File: config.mk
export PLATFORM = ihp-sg13g2
export DESIGN_NAME = button_event_arbiter
export DESIGN_NICKNAME = d
export VERILOG_FILES = /design/src/rtl/button_event_arbiter.sv
export SDC_FILE = /design/constraint.sdc
export NUM_CORES = 1
export LEC_CHECK = 0
export ABC_CLOCK_PERIOD_IN_PS = 1900
export BUFFER_PORTS_ARGS = -buffer_cell sg13g2_buf_2
export CAP_MARGIN = 10
export CELL_PAD_IN_SITES_DETAIL_PLACEMENT = 1
export CELL_PAD_IN_SITES_GLOBAL_PLACEMENT = 1
export CORE_ASPECT_RATIO = 1.4
export CORE_UTILIZATION = 48
export CTS_CLUSTER_SIZE = 4
export DETAILED_ROUTE_END_ITERATION = 7
export PLACE_DENSITY_LB_ADDON = 0.1
export SETUP_SLACK_MARGIN = 0.3
export SLEW_MARGIN = 40
export SYNTH_ARGS = -nofsm -noshare
export SYNTH_HDL_FRONTEND = slang
export SYNTH_SLANG_ARGS = --single-unit
File: constraint.sdc
create_clock -name clk -period 1.9 [get_ports clk]
set_input_delay 0.095 -clock clk [delete_from_list [all_inputs] [get_ports clk]]
set_output_delay 0.095 -clock clk [all_outputs]
set_load 0.005 [all_outputs]
File: src/rtl/button_event_arbiter.sv
// Push-button front end: 2-FF sync, tick-based debounce, per-channel event queueing, round-robin event port.
// Optional long-press events are enabled by defining BUTTON_EVENT_LONG_PRESS_EN.
module button_event_arbiter #(
    parameter int N_BTN        = 4,
    parameter int TICK_DIV     = 1000000,
    parameter int STABLE_TICKS = 3,
    parameter int LONG_TICKS   = 50
) (
    input  logic                     clk,
    input  logic                     rst_n,
    input  logic [N_BTN-1:0]         btn_raw,
    output logic [N_BTN-1:0]         btn_level,
    output logic                     evt_valid,
    input  logic                     evt_ready,
    output logic [$clog2(N_BTN)-1:0] evt_id,
    output logic                     evt_long,
    output logic [N_BTN-1:0]         overrun,
    output logic                     dbg_state
);
    localparam int ID_W  = $clog2(N_BTN);
    localparam int CNT_W = (TICK_DIV > 1) ? $clog2(TICK_DIV) : 1;
    localparam int DB_W  = $clog2(STABLE_TICKS + 1);

    localparam logic [0:0] ST_IDLE    = 1'b0;
    localparam logic [0:0] ST_PRESENT = 1'b1;

    logic [0:0]       state;
    logic [CNT_W-1:0] tick_cnt;
    logic             tick;
    logic [N_BTN-1:0] sync1, sync2;
    logic [DB_W-1:0]  db_cnt [N_BTN];
    logic [N_BTN-1:0] press_pend, press_set, press_clr, press_drop;
    logic [N_BTN-1:0] long_pend, long_drop;
    logic [N_BTN-1:0] req;
    logic [ID_W-1:0]  rr_ptr, gnt_id, cand;
    logic             any_req, gnt_long, take, load;
    int               idx;

    assign dbg_state = state;
    assign tick      = (tick_cnt == CNT_W'(TICK_DIV - 1));

    always_ff @(posedge clk or negedge rst_n) begin
        if (!rst_n) begin
            tick_cnt <= '0;
            sync1    <= '0;
            sync2    <= '0;
        end else begin
            tick_cnt <= tick ? '0 : tick_cnt + 1'b1;
            sync1    <= btn_raw;
            sync2    <= sync1;
        end
    end

    // Level toggles on the STABLE_TICKS-th consecutive differing sample.
    always_ff @(posedge clk or negedge rst_n) begin
        if (!rst_n) begin
            btn_level <= '0;
            for (int i = 0; i < N_BTN; i++) db_cnt[i] <= '0;
        end else if (tick) begin
            for (int i = 0; i < N_BTN; i++) begin
                if (sync2[i] != btn_level[i]) begin
                    if (db_cnt[i] == DB_W'(STABLE_TICKS - 1)) begin
                        btn_level[i] <= ~btn_level[i];
                        db_cnt[i]    <= '0;
                    end else begin
                        db_cnt[i] <= db_cnt[i] + 1'b1;
                    end
                end else begin
                    db_cnt[i] <= '0;
                end
            end
        end
    end

    always_comb begin
        press_set = '0;
        press_clr = '0;
        for (int i = 0; i < N_BTN; i++) begin
            press_set[i] = tick && sync2[i] && !btn_level[i] &&
                           (db_cnt[i] == DB_W'(STABLE_TICKS - 1));
            press_clr[i] = load && !gnt_long && (gnt_id == ID_W'(i));
        end
    end

    // A set coinciding with the clear of the same bit simply re-queues it.
    assign press_drop = press_set & press_pend & ~press_clr;

    always_ff @(posedge clk or negedge rst_n) begin
        if (!rst_n) begin
            press_pend <= '0;
            overrun    <= '0;
        end else begin
            press_pend <= (press_pend & ~press_clr) | press_set;
            overrun    <= press_drop | long_drop;
        end
    end

`ifdef BUTTON_EVENT_LONG_PRESS_EN
    localparam int HOLD_W = $clog2(LONG_TICKS + 1);
    logic [HOLD_W-1:0] hold_cnt [N_BTN];
    logic [N_BTN-1:0]  long_set, long_clr;

    always_comb begin
        long_set = '0;
        long_clr = '0;
        for (int i = 0; i < N_BTN; i++) begin
            long_set[i] = tick && btn_level[i] && (hold_cnt[i] == HOLD_W'(LONG_TICKS - 1));
            long_clr[i] = load && gnt_long && (gnt_id == ID_W'(i));
        end
    end

    assign long_drop = long_set & long_pend & ~long_clr;

    // Hold counter saturates, so long_set fires once per press.
    always_ff @(posedge clk or negedge rst_n) begin
        if (!rst_n) begin
            for (int i = 0; i < N_BTN; i++) hold_cnt[i] <= '0;
            long_pend <= '0;
            evt_long  <= 1'b0;
        end else begin
            for (int i = 0; i < N_BTN; i++) begin
                if (!btn_level[i])
                    hold_cnt[i] <= '0;
                else if (tick && hold_cnt[i] < HOLD_W'(LONG_TICKS))
                    hold_cnt[i] <= hold_cnt[i] + 1'b1;
            end
            long_pend <= (long_pend & ~long_clr) | long_set;
            if (load) evt_long <= gnt_long;
        end
    end
`else
    assign long_pend = '0;
    assign long_drop = '0;
    assign evt_long  = 1'b0;
`endif

    assign req = press_pend | long_pend;

    always_comb begin
        any_req = 1'b0;
        gnt_id  = '0;
        cand    = '0;
        idx     = 0;
        for (int k = 0; k < N_BTN; k++) begin
            idx = int'(rr_ptr) + k;
            if (idx >= N_BTN) idx = idx - N_BTN;
            cand = ID_W'(idx);
            if (!any_req && req[cand]) begin
                any_req = 1'b1;
                gnt_id  = cand;
            end
        end
    end

    assign gnt_long = !press_pend[gnt_id];

    // Event port: an event transfers on a clk edge where evt_valid && evt_ready;
    // while evt_valid is high and evt_ready low, evt_id/evt_long stay stable.
    assign take = (state == ST_IDLE) || evt_ready;
    assign load = take && any_req;

    always_ff @(posedge clk or negedge rst_n) begin
        if (!rst_n) begin
            state     <= ST_IDLE;
            evt_valid <= 1'b0;
            evt_id    <= '0;
            rr_ptr    <= '0;
        end else if (load) begin
            state     <= ST_PRESENT;
            evt_valid <= 1'b1;
            evt_id    <= gnt_id;
            rr_ptr    <= (gnt_id == ID_W'(N_BTN - 1)) ? '0 : gnt_id + 1'b1;
        end else if (state == ST_PRESENT && evt_ready) begin
            state     <= ST_IDLE;
            evt_valid <= 1'b0;
        end
    end
endmodule

==> results of run 1 <==
what timing repair did:
| action | 4_1_cts | 5_1_grt |
|---|---|---|
| setup endpoints to repair | 7 | 3 |
| endpoints found under the hold margin | 4 | 0 |
| hold buffers | 4 | 0 |
| setup buffers | 2 | 0 |
| pin swaps | 1 | 0 |
| resized for setup | 0 | 2 |
cells by family after synthesis:
family          count (synthesis)
flops                          53
simple gates                   78
buf+inv                        21
xor+xnor                       18
compound gates                 28
mux                             8
other cells                     1
through the flow:
stage,worst slack [ns],hold WS (ns),instances
floorplan,0.5547,0.1272,207
global placement,0.3731,0.1848,232
detailed placement,0.2564,0.1856,232
CTS,0.3796,0.06242,250
global route,0.3115,0.05527,250
finish,0.4576,0.07603,250
power groups by stage:
stage               clock network, uW  logic, uW  registers (uW)
global route                      473        280            1630
floorplan                           0        157            1640
detailed placement                  0        246            1650
finish                            406        251            1630
global placement                    0        228            1640
CTS                               422        253            1630
layout make-up:
cell class	instances	share of cell area, %
clock buffer	9	2.853
inverter	16	1.902
tie	1	0.1585
sequential	53	56.70
clock inverter	3	0.3566
multi-input combinational	132	30.82
timing repair buffer	36	7.211
per-layer routing:
metal   GRT usage [%]  vias up
Metal1              -      830
Metal2          17.55      726
Metal5              0        -
Metal3          7.775       13
Metal4              0        0
synthesized netlist by cell type:
| library cell | n |
|---|---|
| a21o_1 | 1 |
| a21oi_1 | 6 |
| a221oi_1 | 1 |
| and3_1 | 2 |
| and4_1 | 1 |
| buf_1 | 4 |
| buf_2 | 1 |
| dfrbpq_1 | 53 |
| inv_1 | 16 |
| mux2_1 | 8 |
| nand2_1 | 13 |
| nand2b_1 | 12 |
| nand3_1 | 18 |
| nand4_1 | 4 |
| nor2_1 | 11 |
| nor2b_1 | 2 |
| nor3_1 | 2 |
| nor3_2 | 1 |
| nor4_1 | 7 |
| nor4_2 | 1 |
| o21ai_1 | 20 |
| or2_1 | 1 |
| or3_1 | 1 |
| or4_1 | 2 |
| tielo | 1 |
| xnor2_1 | 11 |
| xor2_1 | 7 |
worst max path at each step:
stage | end | slack (ns) | cells after the start
6_report | btn_level[0] | 0.46 | 6
5_1_grt | tick_cnt[19] | 0.31 | 6
4_1_cts | btn_level[0] | 0.38 | 6
3_5_place_dp | btn_level[0] | 0.26 | 6
3_3_place_gp | btn_level[0] | 0.37 | 6
2_1_floorplan | tick_cnt[19] | 0.55 | 5
registers in the layout, summed over array words and instances, names as in the netlist:
name / flops
tick_cnt: 20
db_cnt: 8
btn_level: 4
overrun: 4
press_pend: 4
sync1: 4
sync2: 4
evt_id: 2
rr_ptr: 2
evt_valid: 1
critical path, delay by kind of cell, from the launching register on:
kind	cells	cell delay (ns)
flops	1	0.24
buf+inv	1	0.19
mux	1	0.16
simple gates	4	0.74
==> qor.csv, run 1 <==
stage,metric,value,unit
outcome,status,completed,
worst_setup_path,crit_path_start,tick_cnt[0],
place,io_buffers,18,
route,dr.pass1.iters,4,
cells_and_area,layout_common_cells,"53 x dfrbpq_1, 20 x o21ai_1, 19 x inv_1",
sta,setup_tns,0,ns
floorplan,core,8230,um^2
sta,slew_headroom,87.37,%
synthesis,avgSynthCellArea,19.95,um^2
place,postPlaceCellArea,4342,um^2
worst_setup_path,critPathKind,flop to flop,
synthesis,synth_seq_cells,53,
sta,finalClockSkew,0.004238,ns
power,power.share.switching,18.05,%
worst_setup_path,crit_chain,"nand4_1, nor3_2, and3_2, buf_1, nand3_1, mux2_1",
clock_network,root_buffer,buf_4,
sta,min_period,1.442,ns
global_route,antenna_found_initial,0,
cells_and_area,area_growth,10.90,%
power,power,2285,uW
global_route,grt_pass1_wl,11.02,mm
sta,hold_viol,0,
global_route,grt_use_total,6.096,%
worst_setup_path,ff2ff_path_depth,6,
clock_network,htreeDepth,3,
route,wl_metal3,2.302,mm
worst_setup_path,crit_fanout,8,
synthesis,synth-simple-area-share,17.71,%
worst_setup_path,critPathMaxStageDelay,0.24,ns
route,top_layer,Metal4,
route,drtIter0Drc,72,
worst_setup_path,r2r-end,btn_level[0],
route,wl_metal2,4.227,mm
worst_setup_path,timing.rr.start,tick_cnt[0],
floorplan,taps,0,
place,place_congestion,0.4554,
clock_network,clock-sinks,53,
route,wl_per_cell,26.42,um
floorplan,die_area,16410,um^2
cells_and_area,final_common_cell,dfrbpq_1,
cells_and_area,multi_input_area,1412,um^2
sta,fmax,0.6933,GHz
cells_and_area,finalNetCount,256,
cells_and_area,post-route-util,55.64,%
global_route,first_global_vias,1683,
floorplan,die_x,113.4,um
synthesis,synthesis.nets,214,
synthesis,yosys-top-cells-area,"dfrbpq_1 63%, o21ai_1 4.4%, nand3_1 4.0%",
worst_setup_path,crit_arrival,1.56,ns
synthesis,synth_comb_area_leader,simple AND/OR/NAND/NOR gates,
flow_run,drv_cap,0,
sta,rsz0062_at_grt,false,
worst_setup_path,r2r_slack,0.46,ns
cells_and_area,n_antenna_cell,0,
floorplan,start_util,50.18,%
power,p_int,1872,uW
place,hpwlAfterDp,5.105,mm
synthesis,synthXorXnorAreaFrac,6.327,%
synthesis,synth_top_area_share,62.87,%
worst_hold_path,min_from,evt_ready,
synthesis,yosysSeqAreaShare,62.87,%
route,viasPerCell,6.276,
cells_and_area,num-fill-cells,511,
synthesis,synthesis.area,4130,um^2
worst_setup_path,required,2.02,ns
sta,finalSetupViolCount,0,
sta,period_share,75.92,%
power,p_sw,412.5,uW
sta,drv_slew,0,
route,drt.antenna.violating_nets,0,
sta,max_slew.worst_pin.slew,0.3168,ns
cells_and_area,post-route-cell-area,4580,um^2
floorplan,num_io_pins,20,
power,pwr-share-comb,11.0,%
worst_setup_path,worstSetupStartpointType,flop,
worst_hold_path,hold_depth,3,
clock_network,clk_latency,0.23,ns
clock_network,cts_tree,built,
power,p_per_area,499.0,nW/um^2
cells_and_area,drive_gt1_share,12.40,%
clock_network,cts_buffer_depth,2,
sta,drv_fanout,0,
global_route,grt_overflow,0,
global_route,grt_max_degree,9,
synthesis,synth_cell_type_count,27,
synthesis,synth_compound_area_share,6.371,%
power,seqPwrFrac,71.2,%
clock_network,path_clk_slew,0.05,ns
worst_setup_path,worst_setup_path_end_kind,flop,
cells_and_area,regArea,2596,um^2
route,routed_wl,6.606,mm
worst_setup_path,crit_slowest_cell,dfrbpq_1,
power,ir_drop,4.754,mV
synthesis,syn_inst,207,
power,leakage,0.2290,uW
route,dr_wl_metal4,77,um
worst_hold_path,min_path_type,input port to flop,
synthesis,synth.mux.area_fraction,3.515,%
clock_network,cts_buffers,9,
synthesis,ys_warn_count,1,
worst_hold_path,whs_endpoint,evt_valid,
synthesis,synth_top_area_cell,dfrbpq_1,
floorplan,dieHeight,144.7,um
power,power.share.clock,17.8,%
route,vias,1569,
floorplan,fp-row-count,28,
route,drcViolationCount,0,
Power figures use the tool's default switching activity.
==> inputs of run 2 (changes only) <==
Settings changed: ABC_CLOCK_PERIOD_IN_PS 1900 to 1300, CORE_UTILIZATION 48 to 43.
Clock period 1.9 ns to 1.3 ns, I/O delays scaled along.
==> run 2 against run 1 <==
  * Wire length rose by 5.2%
  * Final area is 12% higher
  * First-iteration DRC count down 5.6%
  * Hold slack worse by 0.029 ns
  * Global-route usage shrank 0.32 points
  * Utilization fell by 1.1 points
==> qor.csv, run 2 (same netlist as run 1, synthesis figures left out) <==
stage,metric,value,unit,change
cells_and_area,regMostFlops,tick_cnt,,
worst_hold_path,min_from,evt_ready,,
power,ir_drop,4.176,mV,-12%
clock_network,cts_buffers,9,,unchanged
power,power.share.switching,18.90,%,+0.85 points
floorplan,start_util,44.11,%,-6.1 points
worst_setup_path,r2r_slack,0.08,ns,-0.38 ns
worst_hold_path,whs_endpoint,evt_valid,,
worst_setup_path,worst_setup_path_end_kind,flop,,
place,hpwlAfterDp,5.065,mm,-0.77%
sta,fmax,0.8179,GHz,+18%
sta,max_slew.worst_pin.slew,0.2290,ns,-0.08774 ns
route,viasPerCell,5.852,,-6.8%
worst_setup_path,critPathKind,flop to flop,,
global_route,antenna_found_initial,0,,unchanged
place,dp_cells,252,,+8.6%
route,vias,1697,,+8.2%
sta,finalClockSkew,0.005528,ns,+0.001290 ns
cells_and_area,n_antenna_cell,0,,unchanged
cells_and_area,num-fill-cells,596,,+17%
power,leakage,0.2715,uW,+19%
place,io_buffers,18,,unchanged
cells_and_area,drive_gt1_share,22.07,%,+9.7 points
global_route,grt_use_total,5.777,%,-0.32 points
cells_and_area,layout_common_cells,"44 x dfrbpq_1, 38 x buf_1, 25 x buf_2",,
floorplan,fp-row-count,30,,+7.1%
route,dr.pass1.iters,4,,unchanged
worst_setup_path,timing.rr.start,tick_cnt[1],,
power,p_int,2812,uW,+50%
floorplan,die_x,117.8,um,+3.9%
clock_network,path_clk_slew,0.05,ns,about the same
worst_setup_path,ff2ff_path_depth,8,,+2
cells_and_area,post-route-util,54.55,%,-1.1 points
worst_hold_path,hold_depth,3,,unchanged
global_route,grt_pass1_wl,11.17,mm,+1.3%
sta,hold_viol,0,,unchanged
outcome,status,completed,,
power,p_sw,655.5,uW,+59%
clock_network,cts_tree,built,,
sta,drv_slew,0,,unchanged
cells_and_area,stdcell_count,290,,+16%
global_route,grt_overflow,0,,unchanged
global_route,first_global_vias,1750,,+4.0%
floorplan,die_area,17790,um^2,+8.4%
floorplan,dieHeight,151.0,um,+4.3%
clock_network,htreeDepth,3,,unchanged
cells_and_area,multi_input_area,1459,um^2,+3.3%
cells_and_area,finalNetCount,296,,+16%
floorplan,taps,0,,unchanged
sta,slew_headroom,90.87,%,+3.5 points
cells_and_area,final_common_cell,dfrbpq_1,,
clock_network,clock-sinks,53,,unchanged
route,drcViolationCount,0,,unchanged
worst_setup_path,r2r-end,db_cnt[7],,
global_route,grt_max_degree,9,,unchanged
power,pwr-share-comb,13.6,%,+2.6 points
flow_run,drv_cap,0,,unchanged
power,p_per_area,679.0,nW/um^2,+36%
worst_setup_path,required,1.43,ns,-0.59 ns
clock_network,root_buffer,buf_4,,
cells_and_area,regArea,2613,um^2,+0.63%
route,drt.antenna.violating_nets,0,,unchanged
route,drtIter0Drc,68,,-5.6%
route,routed_wl,6.948,mm,+5.2%
place,place_congestion,0.4546,,-0.18%
worst_hold_path,min_path_type,input port to flop,,
floorplan,core,9362,um^2,+14%
floorplan,num_io_pins,20,,unchanged
worst_setup_path,crit_fanout,5,,-3
power,seqPwrFrac,69.0,%,-2.2 points
sta,period_share,94.05,%,+18 points
sta,drv_fanout,0,,unchanged
power,power.share.clock,17.4,%,-0.4 points
clock_network,clk_latency,0.24,ns,about the same
cells_and_area,area_growth,23.68,%,
worst_setup_path,worstSetupStartpointType,flop,,
sta,finalSetupViolCount,0,,unchanged
route,wl_per_cell,23.96,um,-9.3%
worst_setup_path,crit_arrival,1.35,ns,-0.21 ns
clock_network,cts_buffer_depth,2,,unchanged
sta,min_period,1.223,ns,-0.2198 ns
cells_and_area,largest_reg_flops,20,,unchanged
cells_and_area,largestRegisters,"tick_cnt (20), db_cnt (8)",,
sta,rsz0062_at_grt,true,,
==> run 2: cell types whose count changed in the layout (fill, tap and decap cells not counted), sizes merged <==
| cell | delta |
|---|---|
| buf | +39 |
| dlygate4sd3 | +1 |
==> run 2: worst max path at each step <==
stage / slack [ns] / depth (start not counted) / end / startpoint
2_1_floorplan: 0.003 / 5 / tick_cnt[19] / tick_cnt[0]
3_3_place_gp: 0.09 / 6 / btn_level[1] / tick_cnt[8]
3_5_place_dp: 0.03 / 7 / db_cnt[5] / tick_cnt[8]
4_1_cts: 0.10 / 7 / btn_level[1] / tick_cnt[3]
5_1_grt: -0.007 / 7 / overrun[3] / tick_cnt[1]
6_report: 0.08 / 8 / db_cnt[7] / tick_cnt[1]
==> run 2: power groups by stage <==
stage	Combinational, uW	Clock (uW)	Sequential [uW]
6_report	471	605	2390
2_1_floorplan	230	0	2400
4_1_cts	438	622	2380
3_5_place_dp	381	0	2410
3_3_place_gp	371	0	2400
5_1_grt	521	689	2400
==> run 2: worst max-delay path, stage by stage (launching register included) <==
cell      delay [ns]
dfrbpq_1        0.19
nand4_1         0.11
buf_2           0.12
nor3_2          0.10
and3_2          0.19
buf_8           0.09
buf_1           0.09
buf_8           0.08
mux2_1          0.15
==> run 2: layer usage <==
layer,track usage (%),up-vias,share of wire [%],wire length (um)
Metal2,17.75,749,63,4400
Metal1,-,914,-,-
Metal4,0,2,2.1,143
Metal3,6.951,32,35,2399
Metal5,0,-,0.058,4
==> run 2: repair_timing <==
item | in CTS | in global routing
setup endpoints to repair | 32 | 38
resized for setup | 21 | 13
setup buffers | 14 | 7
endpoints found under the hold margin | 4 | 1
gates cloned | 0 | 0
hold buffers | 4 | 1
pin swaps | 5 | 4
==> run 2: cell type report <==
class / count / area share (%)
sequential: 53 / 51.15
tie: 1 / 0.1421
timing repair buffer: 76 / 15.56
multi-input combinational: 132 / 28.56
clock inverter: 3 / 0.3197
clock buffer: 9 / 2.558
inverter: 16 / 1.705
==> run 2: through the flow <==
stage | area [um^2] | worst slack (ns) | hold WS [ns] | setup TNS, ns | power, uW
after floorplan | 4231 | 0.003056 | 0.09723 | 0 | 2625
after global placement | 4521 | 0.08769 | 0.1556 | 0 | 2775
after detailed placement | 4521 | 0.02780 | 0.1566 | 0 | 2790
after CTS | 4932 | 0.1037 | 0.007445 | 0 | 3444
after global routing | 5108 | -0.006950 | 0.04121 | -0.009568 | 3605
final | 5108 | 0.07731 | 0.04736 | 0 | 3468
==> inputs of run 3 (changes only) <==
Settings changed: CORE_ASPECT_RATIO 1.4 to 0.5.
==> run 3 against run 2 <==
  * Wire length increased by 19%
  * Cell count increased by 9.3%
  * Worst setup slack got worse by 0.042 ns
  * Maximum frequency decreased by 3.3%
  * Highest routed layer is now Metal4
  * Largest power group unchanged
  * Count of clock-buffer cells in the layout increased by 4
  * Utilization increased by 7.1 points
==> qor.csv, run 3 (same netlist as run 1, synthesis figures left out) <==
stage,metric,value,unit,change
worst_setup_path,required,1.42,ns,about the same
floorplan,dieHeight,104.3,um,-31%
global_route,first_global_vias,1945,,+11%
place,io_buffers,18,,unchanged
cells_and_area,final_common_cell,buf_1,,
clock_network,path_clk_slew,0.05,ns,about the same
cells_and_area,largest_reg_flops,20,,unchanged
route,routed_wl,8.256,mm,+19%
route,dr.pass1.iters,4,,unchanged
route,wl_per_cell,26.04,um,+8.7%
power,power,3655,uW,+5.4%
sta,setup_ws,0.03563,ns,-0.04168 ns
power,leakage,0.2168,uW,-20%
place,pre_cts_ws,0.04053,ns,+0.01274 ns
worst_setup_path,worstSetupStartpointType,flop,,
global_route,grt_overflow,0,,unchanged
floorplan,die_area,18100,um^2,+1.8%
sta,rsz0062_at_grt,true,,
clock_network,cts_buffer_depth,2,,unchanged
worst_setup_path,ff2ff_path_depth,11,,+3
floorplan,die_x,173.6,um,+47%
global_route,antenna_found_initial,0,,unchanged
power,ir_drop,5.669,mV,+36%
worst_setup_path,r2r_slack,0.04,ns,-0.04 ns
outcome,status,completed,,
cells_and_area,area_growth,32.64,%,
floorplan,num_io_pins,20,,unchanged
worst_setup_path,timing.rr.start,tick_cnt[3],,
power,power.share.switching,19.50,%,+0.60 points
route,drtIter0Drc,106,,+56%
place,hpwlAfterDp,4.801,mm,-5.2%
cells_and_area,largestRegisters,"tick_cnt (20), db_cnt (8)",,
worst_hold_path,hold_depth,3,,unchanged
clock_network,clk_latency,0.24,ns,about the same
route,viasPerCell,5.956,,+1.8%
power,p_per_area,667.3,nW/um^2,-1.7%
global_route,grt_max_degree,9,,unchanged
floorplan,fp-row-count,17,,-43%
floorplan,core,8883,um^2,-5.1%
sta,setup_tns,0,ns,unchanged
cells_and_area,drive_gt1_share,29.02,%,+7.0 points
place,dp_cells,243,,-3.6%
worst_setup_path,crit_fanout,3,,-2
floorplan,start_util,46.49,%,+2.4 points
cells_and_area,layout_common_cells,"54 x buf_1, 39 x dfrbpq_1, 31 x buf_2",,
worst_setup_path,worst_setup_path_end_kind,flop,,
global_route,grt_use_total,6.090,%,+0.31 points
clock_network,htreeDepth,3,,unchanged
sta,fmax,0.7909,GHz,-3.3%
worst_setup_path,r2r-end,tick_cnt[7],,
global_route,grt_pass1_wl,12.46,mm,+12%
sta,slew_headroom,89.97,%,-0.89 points
power,p_int,2942,uW,+4.6%
flow_run,drv_cap,0,,unchanged
place,place_congestion,0.4701,,+3.4%
cells_and_area,regMostFlops,tick_cnt,,
power,p_sw,712.8,uW,+8.7%
clock_network,clock-sinks,53,,unchanged
sta,period_share,97.26,%,+3.2 points
clock_network,cts_buffers,9,,unchanged
sta,hold_viol,0,,unchanged
clock_network,root_buffer,buf_4,,
sta,finalClockSkew,0.007298,ns,+0.001771 ns
route,drt.antenna.violating_nets,0,,unchanged
sta,min_period,1.264,ns,+0.04168 ns
worst_hold_path,whs_endpoint,evt_valid,,
route,drcViolationCount,0,,unchanged
sta,drv_fanout,0,,unchanged
sta,drv_slew,0,,unchanged
worst_hold_path,min_from,evt_ready,,
worst_setup_path,crit_arrival,1.39,ns,+0.04 ns
worst_setup_path,critPathKind,flop to flop,,
cells_and_area,n_antenna_cell,0,,unchanged
cells_and_area,finalNetCount,319,,+7.8%
power,seqPwrFrac,65.3,%,-3.7 points
clock_network,cts_tree,built,,
power,power.share.clock,18.1,%,+0.7 points
sta,max_slew.worst_pin.slew,0.2514,ns,+0.02235 ns
sta,finalSetupViolCount,0,,unchanged
cells_and_area,stdcell_count,317,,+9.3%
floorplan,taps,0,,unchanged
worst_hold_path,min_path_type,input port to flop,,
power,pwr-share-comb,16.7,%,+3.1 points
route,vias,1888,,+11%
run 3: changes by cell type in the layout (fill, tap and decap cells not counted), sizes merged:
cell	previous run	this run
dlygate4sd3	5	4
buf	80	108
run 3: worst max path at each step:
stage | startpoint | to | slack (ns) | depth (start not counted)
2_1_floorplan | tick_cnt[0] | tick_cnt[19] | 0.003 | 5
3_3_place_gp | tick_cnt[8] | btn_level[3] | 0.06 | 6
3_5_place_dp | tick_cnt[8] | db_cnt[2] | 0.04 | 7
4_1_cts | tick_cnt[1] | tick_cnt[7] | 0.12 | 11
5_1_grt | tick_cnt[3] | tick_cnt[7] | -0.05 | 11
6_report | tick_cnt[3] | tick_cnt[7] | 0.04 | 11
run 3: routing by layer:
| metal | track usage [%] | vias up | wire length (um) |
|---|---|---|---|
| Metal2 | 16.60 | 902 | 4909 |
| Metal3 | 8.856 | 17 | 3263 |
| Metal5 | 0 | - | 0 |
| Metal4 | 0 | 0 | 84 |
| Metal1 | - | 969 | - |
run 3: cell type report:
cell class,instances,area [um^2]
clock buffer,13,159.7
fill,557,3406
multi-input combinational,132,1533
inverter,16,87.09
sequential,53,2622
tie,1,7.258
clock inverter,3,16.33
timing repair buffer,99,1052
run 3: timing repair:
item                                    4_1_cts  5_1_grt
hold endpoints to repair                      4        0
pin swaps                                    20       13
hold buffers                                  4        0
setup buffers                                34       20
endpoints found under the setup margin       33       37
gates resized for setup                      38       29
run 3: power groups by stage:
| stage | Combinational, uW | Sequential [uW] | Clock (uW) |
|---|---|---|---|
| 2_1_floorplan | 230 | 2400 | 0 |
| 3_3_place_gp | 361 | 2400 | 0 |
| 3_5_place_dp | 368 | 2410 | 0 |
| 4_1_cts | 457 | 2390 | 674 |
| 5_1_grt | 670 | 2390 | 734 |
| 6_report | 609 | 2390 | 660 |
run 3: worst max-delay path: stages, from the launching register on:
cell	delay [ns]
dfrbpq_2	0.20
nand4_1	0.11
buf_2	0.12
nor3_2	0.09
buf_2	0.10
buf_1	0.07
buf_1	0.07
buf_1	0.06
buf_1	0.08
buf_2	0.09
nand2_2	0.05
xnor2_1	0.10
run 3: stage by stage:
stage	cell area, um^2	hold WS (ns)	utilization [%]
after global routing	5478	0.03603	61.66
final	5478	0.05267	61.66
after CTS	5160	0.02930	58.09
after floorplan	4231	0.09723	-
after global placement	4449	0.1558	50.08
after detailed placement	4449	0.1565	50.08
